`src/rtl/multicycle_control_if.sv`:
```
// Instruction- and data-memory handshake bundle for the multicycle control sequencer.
interface multicycle_control_if;
  logic        instReq;
  logic        instAck;
  logic [31:0] inst;
  logic        memReq;
  logic        memAck;

  modport master (output instReq, memReq, input instAck, inst, memAck);
  modport slave  (input instReq, memReq, output instAck, inst, memAck);
endinterface

```
`src/rtl/multicycle_control.sv`:
```
// Multicycle RV32I control sequencer: fetch/decode/exec/mem/wb with registered control bundle.
//
// state  | meaning
// FETCH  | instReq high, wait for instAck, latch instruction
// DECODE | register control bundle, trap on illegal encoding
// EXEC   | resolve branch, route to MEM or WB
// MEM    | memReq high, wait for memAck or timeout
// WB     | pcWriteEn / regsWriteEn strobe
// TRAP   | sticky illegal, all strobes low until reset
module multicycle_control #(
  parameter int IMM_W       = 32,
  parameter int MEM_TIMEOUT = 16,
  parameter int EN_UPPER    = 1
) (
  input  logic                     clk,
  input  logic                     rst_n,
  multicycle_control_if.master     bus,
  input  logic                     eq,
  input  logic                     lt,
  output logic                     dataASel,
  output logic                     dataBSel,
  output logic                     pcSel,
  output logic                     pcWriteEn,
  output logic                     regsWriteEn,
  output logic [1:0]               writeDataSel,
  output logic [3:0]               aluMode,
  output logic [3:0]               ramMode,
  output logic [IMM_W-1:0]         immOut,
  output logic                     illegal,
  output logic [2:0]               state
);

  typedef enum logic [2:0] {
    FETCH  = 3'd0,
    DECODE = 3'd1,
    EXEC   = 3'd2,
    MEM    = 3'd3,
    WB     = 3'd4,
    TRAP   = 3'd5
  } state_t;

  localparam int TW = (MEM_TIMEOUT > 1) ? $clog2(MEM_TIMEOUT) : 1;
  localparam logic [TW-1:0] TMR_LOAD = (MEM_TIMEOUT > 0) ? TW'(MEM_TIMEOUT - 1) : '0;

  state_t             state_q, state_d;
  logic [TW-1:0]      tmr_q, tmr_d;
  logic [31:0]        inst_q;
  logic               instReq_q, memReq_q, pcWriteEn_q, regsWriteEn_q, illegal_q;
  logic               asel_q, bsel_q, pcsel_q, wr_q, mem_q, br_q;
  logic [1:0]         wsel_q;
  logic [3:0]         alu_q, ram_q;
  logic [IMM_W-1:0]   imm_q;

  logic               asel_d, bsel_d, pcsel_d, wr_d, mem_d, br_d, bad_d, taken;
  logic [1:0]         wsel_d;
  logic [3:0]         alu_d, ram_d;
  logic [IMM_W-1:0]   imm_d;

  logic [6:0]         opc;
  logic [2:0]         f3;
  logic signed [11:0] i_imm, s_imm;
  logic signed [12:0] b_imm;
  logic signed [20:0] j_imm;
  logic signed [31:0] u_imm;

  assign opc   = inst_q[6:0];
  assign f3    = inst_q[14:12];
  assign i_imm = inst_q[31:20];
  assign s_imm = {inst_q[31:25], inst_q[11:7]};
  assign b_imm = {inst_q[31], inst_q[7], inst_q[30:25], inst_q[11:8], 1'b0};
  assign j_imm = {inst_q[31], inst_q[19:12], inst_q[20], inst_q[30:21], 1'b0};
  assign u_imm = {inst_q[31:12], 12'b0};

  always_comb begin
    asel_d = 1'b0;
    bsel_d = 1'b0;
    pcsel_d = 1'b0;
    wsel_d = 2'b00;
    alu_d  = 4'b0000;
    ram_d  = 4'b0000;
    imm_d  = '0;
    wr_d   = 1'b0;
    mem_d  = 1'b0;
    br_d   = 1'b0;
    bad_d  = 1'b0;
    case (opc)
      7'b0110011: begin
        alu_d = {f3, inst_q[30]};
        wr_d  = 1'b1;
      end
      7'b0010011: begin
        bsel_d = 1'b1;
        imm_d  = IMM_W'(i_imm);
        alu_d  = {f3, (f3 == 3'b101) ? inst_q[30] : 1'b0};
        wr_d   = 1'b1;
      end
      7'b0000011: begin
        bsel_d = 1'b1;
        imm_d  = IMM_W'(i_imm);
        wsel_d = 2'b01;
        ram_d  = {f3, 1'b0};
        wr_d   = 1'b1;
        mem_d  = 1'b1;
      end
      7'b0100011: begin
        bsel_d = 1'b1;
        imm_d  = IMM_W'(s_imm);
        ram_d  = {f3, 1'b1};
        mem_d  = 1'b1;
      end
      7'b1100011: begin
        asel_d = 1'b1;
        bsel_d = 1'b1;
        imm_d  = IMM_W'(b_imm);
        br_d   = 1'b1;
        bad_d  = (f3 == 3'b010) || (f3 == 3'b011);
      end
      7'b1100111: begin
        bsel_d  = 1'b1;
        imm_d   = IMM_W'(i_imm);
        pcsel_d = 1'b1;
        wsel_d  = 2'b10;
        wr_d    = 1'b1;
      end
      7'b1101111: begin
        asel_d  = 1'b1;
        bsel_d  = 1'b1;
        imm_d   = IMM_W'(j_imm);
        pcsel_d = 1'b1;
        wsel_d  = 2'b10;
        wr_d    = 1'b1;
      end
      7'b0110111: begin
        imm_d  = IMM_W'(u_imm);
        wsel_d = 2'b11;
        wr_d   = 1'b1;
        bad_d  = (EN_UPPER == 0);
      end
      7'b0010111: begin
        asel_d = 1'b1;
        bsel_d = 1'b1;
        imm_d  = IMM_W'(u_imm);
        wr_d   = 1'b1;
        bad_d  = (EN_UPPER == 0);
      end
      default: bad_d = 1'b1;
    endcase
  end

  always_comb begin
    case (f3)
      3'b000:          taken = eq;
      3'b001:          taken = ~eq;
      3'b100, 3'b110:  taken = lt;
      3'b101, 3'b111:  taken = ~lt;
      default:         taken = 1'b0;
    endcase
  end

  always_comb begin
    state_d = state_q;
    tmr_d   = tmr_q;
    case (state_q)
      FETCH:  if (instReq_q && bus.instAck) state_d = DECODE;
      DECODE: state_d = bad_d ? TRAP : EXEC;
      EXEC: begin
        state_d = mem_q ? MEM : WB;
        tmr_d   = TMR_LOAD;
      end
      MEM: begin
        // ack wins over an expiring timer in the same cycle
        if (memReq_q && bus.memAck) begin
          state_d = WB;
        end else if (MEM_TIMEOUT > 0) begin
          if (tmr_q == '0) state_d = TRAP;
          else             tmr_d   = tmr_q - 1'b1;
        end
      end
      WB:      state_d = FETCH;
      TRAP:    state_d = TRAP;
      default: state_d = FETCH;
    endcase
  end

  // Strobes are registered decodes of the next state so they are low throughout reset.
  always_ff @(posedge clk) begin
    if (!rst_n) begin
      state_q       <= FETCH;
      tmr_q         <= '0;
      inst_q        <= '0;
      instReq_q     <= 1'b0;
      memReq_q      <= 1'b0;
      pcWriteEn_q   <= 1'b0;
      regsWriteEn_q <= 1'b0;
      illegal_q     <= 1'b0;
      asel_q        <= 1'b0;
      bsel_q        <= 1'b0;
      pcsel_q       <= 1'b0;
      wr_q          <= 1'b0;
      mem_q         <= 1'b0;
      br_q          <= 1'b0;
      wsel_q        <= 2'b00;
      alu_q         <= 4'b0000;
      ram_q         <= 4'b0000;
      imm_q         <= '0;
    end else begin
      state_q       <= state_d;
      tmr_q         <= tmr_d;
      instReq_q     <= (state_d == FETCH);
      memReq_q      <= (state_d == MEM);
      pcWriteEn_q   <= (state_d == WB);
      regsWriteEn_q <= (state_d == WB) && wr_q && (inst_q[11:7] != 5'd0);
      illegal_q     <= (state_d == TRAP);
      if (state_q == FETCH && instReq_q && bus.instAck) inst_q <= bus.inst;
      if (state_q == DECODE && !bad_d) begin
        asel_q  <= asel_d;
        bsel_q  <= bsel_d;
        pcsel_q <= pcsel_d;
        wr_q    <= wr_d;
        mem_q   <= mem_d;
        br_q    <= br_d;
        wsel_q  <= wsel_d;
        alu_q   <= alu_d;
        ram_q   <= ram_d;
        imm_q   <= imm_d;
      end
      if (state_q == EXEC && br_q) pcsel_q <= taken;
    end
  end

  assign bus.instReq  = instReq_q;
  assign bus.memReq   = memReq_q;
  assign dataASel     = asel_q;
  assign dataBSel     = bsel_q;
  assign pcSel        = pcsel_q;
  assign pcWriteEn    = pcWriteEn_q;
  assign regsWriteEn  = regsWriteEn_q;
  assign writeDataSel = wsel_q;
  assign aluMode      = alu_q;
  assign ramMode      = ram_q;
  assign immOut       = imm_q;
  assign illegal      = illegal_q;
  assign state        = state_q;

endmodule
```
`src/flat_wrapper.sv`:
```
// flat-port wrapper written by rule: the top's interface ports become plain ports
module multicycle_control_flat 
#(
  parameter int IMM_W       = 32,
  parameter int MEM_TIMEOUT = 16,
  parameter int EN_UPPER    = 1
)
  (clk, rst_n, eq, lt, dataASel, dataBSel, pcSel, pcWriteEn, regsWriteEn, writeDataSel, aluMode, ramMode, immOut, illegal, state, bus_instReq, bus_memReq, bus_instAck, bus_inst, bus_memAck);
  multicycle_control_if bus_i ();
  input  logic clk;
  input  logic rst_n;
  input  logic eq;
  input  logic lt;
  output logic dataASel;
  output logic dataBSel;
  output logic pcSel;
  output logic pcWriteEn;
  output logic regsWriteEn;
  output logic [1:0] writeDataSel;
  output logic [3:0] aluMode;
  output logic [3:0] ramMode;
  output logic [IMM_W-1:0] immOut;
  output logic illegal;
  output logic [2:0] state;
  output wire logic [$bits(bus_i.instReq)-1:0] bus_instReq;
  output wire logic [$bits(bus_i.memReq)-1:0] bus_memReq;
  input wire logic [$bits(bus_i.instAck)-1:0] bus_instAck;
  input wire logic [$bits(bus_i.inst)-1:0] bus_inst;
  input wire logic [$bits(bus_i.memAck)-1:0] bus_memAck;
  assign bus_instReq = bus_i.instReq;
  assign bus_memReq = bus_i.memReq;
  assign bus_i.instAck = bus_instAck;
  assign bus_i.inst = bus_inst;
  assign bus_i.memAck = bus_memAck;
  multicycle_control #(.IMM_W(IMM_W), .MEM_TIMEOUT(MEM_TIMEOUT), .EN_UPPER(EN_UPPER)) u_core (.clk(clk), .rst_n(rst_n), .bus(bus_i), .eq(eq), .lt(lt), .dataASel(dataASel), .dataBSel(dataBSel), .pcSel(pcSel), .pcWriteEn(pcWriteEn), .regsWriteEn(regsWriteEn), .writeDataSel(writeDataSel), .aluMode(aluMode), .ramMode(ramMode), .immOut(immOut), .illegal(illegal), .state(state));
endmodule
```
`config.mk`:
```
export PLATFORM = asap7
export DESIGN_NAME = multicycle_control_flat
export DESIGN_NICKNAME = d
export VERILOG_FILES = /design/src/rtl/multicycle_control_if.sv /design/src/rtl/multicycle_control.sv /design/src/flat_wrapper.sv
export SDC_FILE = /design/constraint.sdc
export NUM_CORES = 1
export LEC_CHECK = 0
export BUFFER_PORTS_ARGS = -buffer_cell BUFx2_ASAP7_75t_R
export CORE_UTILIZATION = 60
export CORNER = BC
export CTS_BUF_LIST = BUFx16f_ASAP7_75t_R
export DETAILED_ROUTE_END_ITERATION = 10
export GPL_TIMING_DRIVEN = 0
export PLACE_DENSITY_LB_ADDON = 0.25
export RECOVER_POWER = 50
export SYNTH_ARGS = -nofsm -noshare
export SYNTH_HDL_FRONTEND = slang
export SYNTH_SLANG_ARGS = --single-unit
```
`constraint.sdc`:
```
# times in ps, capacitances in fF
create_clock -name clk -period 340 [get_ports clk]
set_input_delay 51 -clock clk [delete_from_list [all_inputs] [get_ports clk]]
set_output_delay 51 -clock clk [all_outputs]
set_load 2 [all_outputs]
```
== After elaboration in Yosys (flattened, before gate mapping) ==
Index checks and enable logic that the tools add are counted.

* Add/subtract/negate cells: 1
* Equality and inequality tests: 25
* Muxes and demuxes: 24
* Bitwise logic cells: 2
* Reduce and logical (&&, ||, !) cells: 28

{| class="wikitable"
|+ Operator list
! cell !! count
|-
| $pmux 32 s5 || 1
|-
| $pmux 4 s2 || 3
|-
| $eq 3x3->1 const B || 7
|-
| $eq 7x6->1 const B || 3
|-
| $eq 7x7->1 const B || 3
|-
| $eq 3x2->1 const B || 5
|-
| $mux 3 || 5
|-
| $pmux 3 s5 || 1
|-
| $eq 7x5->1 const B || 2
|-
| $reduce_or 7->1 || 2
|-
| $reduce_or 2->1 || 5
|-
| $logic_not 3->1 || 3
|-
| $mux 1 || 9
|-
| $logic_and 1x1->1 || 8
|-
| $mux 4 || 2
|-
| $reduce_or 8->1 || 1
|-
| $eq 7x2->1 const B || 1
|-
| $eq 3x1->1 const B || 2
|-
| $pmux 2 s3 || 1
|-
| $reduce_or 3->1 || 2
|-
| $reduce_bool 5->1 || 1
|-
| $logic_not 4->1 || 1
|-
| $ne 2x2->1 const B || 2
|-
| $pmux 1 s4 || 1
|-
| other kinds (7) || 9
|}

* Flip-flop bits (word level): 92

== Logic depth before layout (Yosys ltp) ==
* Word-level depth: 8
* Depth in mapped cells: 9

== Least setup slack after synthesis ==
No wires, ideal clock.

* Path type: register to register
* Start: register u_core.inst_q[1]
* End: register u_core.imm_q[30], in the netlist u_core.immOut[30]
* Setup time: 12.9 ps
* Arrival time: 209.9 ps
* Data required time: 327.1 ps
* Setup slack: 117.2 ps
* Stages on the path, launching flop included: 9
* Path buffers: 3
* Path through: DFFHQNx1 > OR2x2 > OR5x1 > BUFx6f > OA211x2 > BUFx6f > OA211x2 > BUFx6f > AOI221x1

* Cells in the longest elaborated chain, start to end: 5

{| class="wikitable"
|+ Ends and longest elaborated chain
! item !! line !! source
|-
| start: declaration || multicycle_control.sv:47 || <nowiki>logic [31:0] inst_q;</nowiki>
|-
| start signal: assignment || multicycle_control.sv:214 || <nowiki>if (state_q == FETCH && instReq_q && bus.instAck) inst_q <= bus.inst;</nowiki>
|-
| $eq 7x6->1 (tied with other cells) || multicycle_control.sv:86 || <nowiki>case (opc)</nowiki>
|-
| $reduce_or 8->1 (no source line) || - ||
|-
| $pmux 1 s2 || multicycle_control.sv:86 ||
|-
| $logic_not 1->1 || multicycle_control.sv:215 || <nowiki>if (state_q == DECODE && !bad_d) begin</nowiki>
|-
| $logic_and 1x1->1 || multicycle_control.sv:215 ||
|-
| end signal: assignment || multicycle_control.sv:225 || <nowiki>imm_q <= imm_d;</nowiki>
|-
| end: declaration || multicycle_control.sv:52 || <nowiki>logic [IMM_W-1:0] imm_q;</nowiki>
|}

Parallel ways exist; a longest one is shown, timed or not.
A chain may end at the register's enable or synchronous reset.

== Worst setup path in the final report ==
* Start: register u_core.inst_q[1]
* End: register u_core.imm_q[29], in the netlist u_core.immOut[29]

The elaborated chain is that of the path after synthesis.

==> results.json <==
{
  "outcome": "complete, no violations",
  "whs_ps": 32.8,
  "grt_pass1_wl_um": 2140,
  "seq_area_frac_synth": 0.426,
  "syn_nets": 516,
  "min_period_ps": 242,
  "cts-resized-gates": 0,
  "die_x_um": 12.2,
  "cts_max_path_buffers": 2,
  "vdd_drop_max_mv": 5.64,
  "ys_ff_latch": 92,
  "finalHoldViolations": 0,
  "grt_pass1_vias": 4522,
  "wl_um": 1370,
  "die_h_um": 12.2,
  "reg2reg_slack_ps": 98,
  "crit_fanout": 10,
  "ctsHoldBuffers": 0,
  "utilization": 0.740,
  "grt_overflow": 0,
  "tightest_slew_ps": 60.8,
  "wl_m4_um": 143,
  "wl_per_cell_um": 2.09,
  "power.total_mw": 1.02,
  "postCtsSetupBuffers": 0,
  "drive_above_1_share": 0.462,
  "yosysTopAreaCellShare": 0.426,
  "cp-end-kind": "register",
  "dp_hpwl_um": 1040,
  "drt_iter0_drc": 134,
  "report.final.slew_viol_count": 0,
  "yosysTopAreaCell": "DFFHQNx1",
  "setup_violations": 0,
  "die_area_um2": 150,
  "ios": 91,
  "place_congestion": 0.562,
  "diodes": 0,
  "root_buffer": "BUFx16f",
  "fin_tns_setup_ps": 0,
  "area_delta_synth_final_pct": 19.9,
  "r2r-end": "u_core.immOut[29]",
  "path_buf_inv": 2,
  "routed.top_layer": "M5",
  "slowest_delay_ps": 48,
  "cp_data_arrival_time_ps": 265,
  "powerDensity_nw_per_um2": 13500,
  "fin_nets": 617,
  "rows": 37,
  "required_ps": 363,
  "async_flop_share": 0,
  "crit_slowest_cell": "OR5x2",
  "ys_types": 31,
  "r2r_start": "u_core.inst_q[1]",
  "ff2ff_path_depth": 7,
  "cts_tree": "built",
  "min_delay_path_depth": 2,
  "synthesis.area_um2": 62.9,
  "synthFlopType": "DFFHQNx1",
  "path_clk_slew_ps": 10,
  "holdCritStartpoint": "bus_inst[17]",
  "power_leakage_nw": 50.8,
  "syn_area_per_cell_um2": 0.132,
  "ant_nets": 0,
  "synth_area_leaders": "DFFHQNx1, OA211x2, INVx1",
  "slew_headroom": 0.810,
  "grt_max_degree": 15,
  "postPlaceCellArea_um2": 71.7,
  "core_um2": 102,
  "stdcell_area_um2": 75.5,
  "start_util": 0.617,
  "htree_levels": 3,
  "min_to": "u_core.inst_q[17]",
  "vias": 4867,
  "final_common_cell": "BUFx2",
  "skew_ps": 3.59,
  "yosysWarnings": 1,
  "cts_buffers": 9,
  "fmax_mhz": 4130,
  "rsz0062_at_grt": "no",
  "cts_sinks": 92,
  "max_cap_viol_count": 0,
  "wl_m3_um": 682,
  "drc": 0,
  "grt_use_total": 0.111,
  "vias_per_cell": 7.40,
  "io_buffer_count": 90,
  "finalCritPeriodShare": 0.712,
  "crit_family": "compound AO/OA/AOI/OAI gates",
  "critPathLaunchType": "register",
  "netlist_instances": 478,
  "hold_path_class": "input pin to register",
  "final_cell_mix": "BUFx2, DFFHQNx1, INVx1",
  "clock_latency_ps": 38,
  "worstPathCellList": "OR2x2 > OR5x2 > OA211x2 > BUFx6f > OA211x2 > BUFx6f > AOI221x1",
  "first_pass_iters": 3,
  "crit_type": "register to register",
  "drt-m2-wl_um": 491
}
layer usage:
layer  vias to the layer above  track usage
M1                        1870            -
M2                        2574        0.243
M3                         353        0.231
M4                          70       0.0251
M5                           0       0.0415
M6                           0            0
M7                           -            0
flip-flops by register name, indices dropped and copies added (netlist names), 2 cells and up:
signal and count:
u_core.immOut 32, u_core.writeDataSel 2, u_core.inst_q 32, u_core.state 3, u_core.aluMode 4, u_core.ramMode 4, u_core.tmr_q 4
cell usage after synthesis, types with 6 or more instances:
cell type and count:
DFFHQNx1 92, INVx1 74, OA211x2 62, AO21x1 31, BUFx2 31, NAND2x1 30, OR2x2 22, OA21x2 21
NOR2x1 13, AOI221x1 12, OR3x1 11, AND4x1 10, AND2x2 9, AOI21x1 9, OR4x2 7, OAI22x1 6
final cells by class:
cell class                      instances  area [um^2]
Fill cell                             544         26.5
Tap cell                               74         2.16
Timing Repair Buffer                   90         6.56
Sequential cell                        92         26.8
Buffer                                 38         3.11
Multi-Input combinational cell        272         29.6
Inverter                               76         3.38
Clock buffer                           11         3.53
Clock inverter                          5        0.277
kinds of logic after synthesis:
logic type / after synthesis / share of synthesized area
buffers and inverters: 114 / 0.103
AOI/OAI and AO/OA: 155 / 0.298
DFF: 92 / 0.426
and+or+nand+nor: 117 / 0.173
stage by stage:
step | instances | setup slack [ps]
finish | 658 | 97.9
global route | 658 | 96.7
CTS | 658 | 103
detailed placement | 642 | 108
global placement | 642 | 109
floorplan | 478 | 117
worst max-delay path by stage:
stage	slack, ps	startpoint	to	depth (start not counted)
after floorplan	117	u_core.inst_q[1]	u_core.immOut[30]	8
after global placement	109	u_core.inst_q[1]	u_core.immOut[22]	7
after detailed placement	108	u_core.inst_q[1]	u_core.immOut[25]	7
after CTS	103	u_core.inst_q[1]	u_core.immOut[29]	7
after global routing	97	u_core.inst_q[1]	u_core.immOut[25]	7
final	98	u_core.inst_q[1]	u_core.immOut[29]	7
power by group:
part	internal (mW)	leakage [nW]	total [mW]	switching [mW]
clock	0.297	3.73	0.467	0.169
combinational	0.0455	32.0	0.101	0.0559
sequential	0.433	15.1	0.448	0.0152
total	0.776	50.8	1.02	0.240
Note: power is estimated with default switching activity, not from simulation.
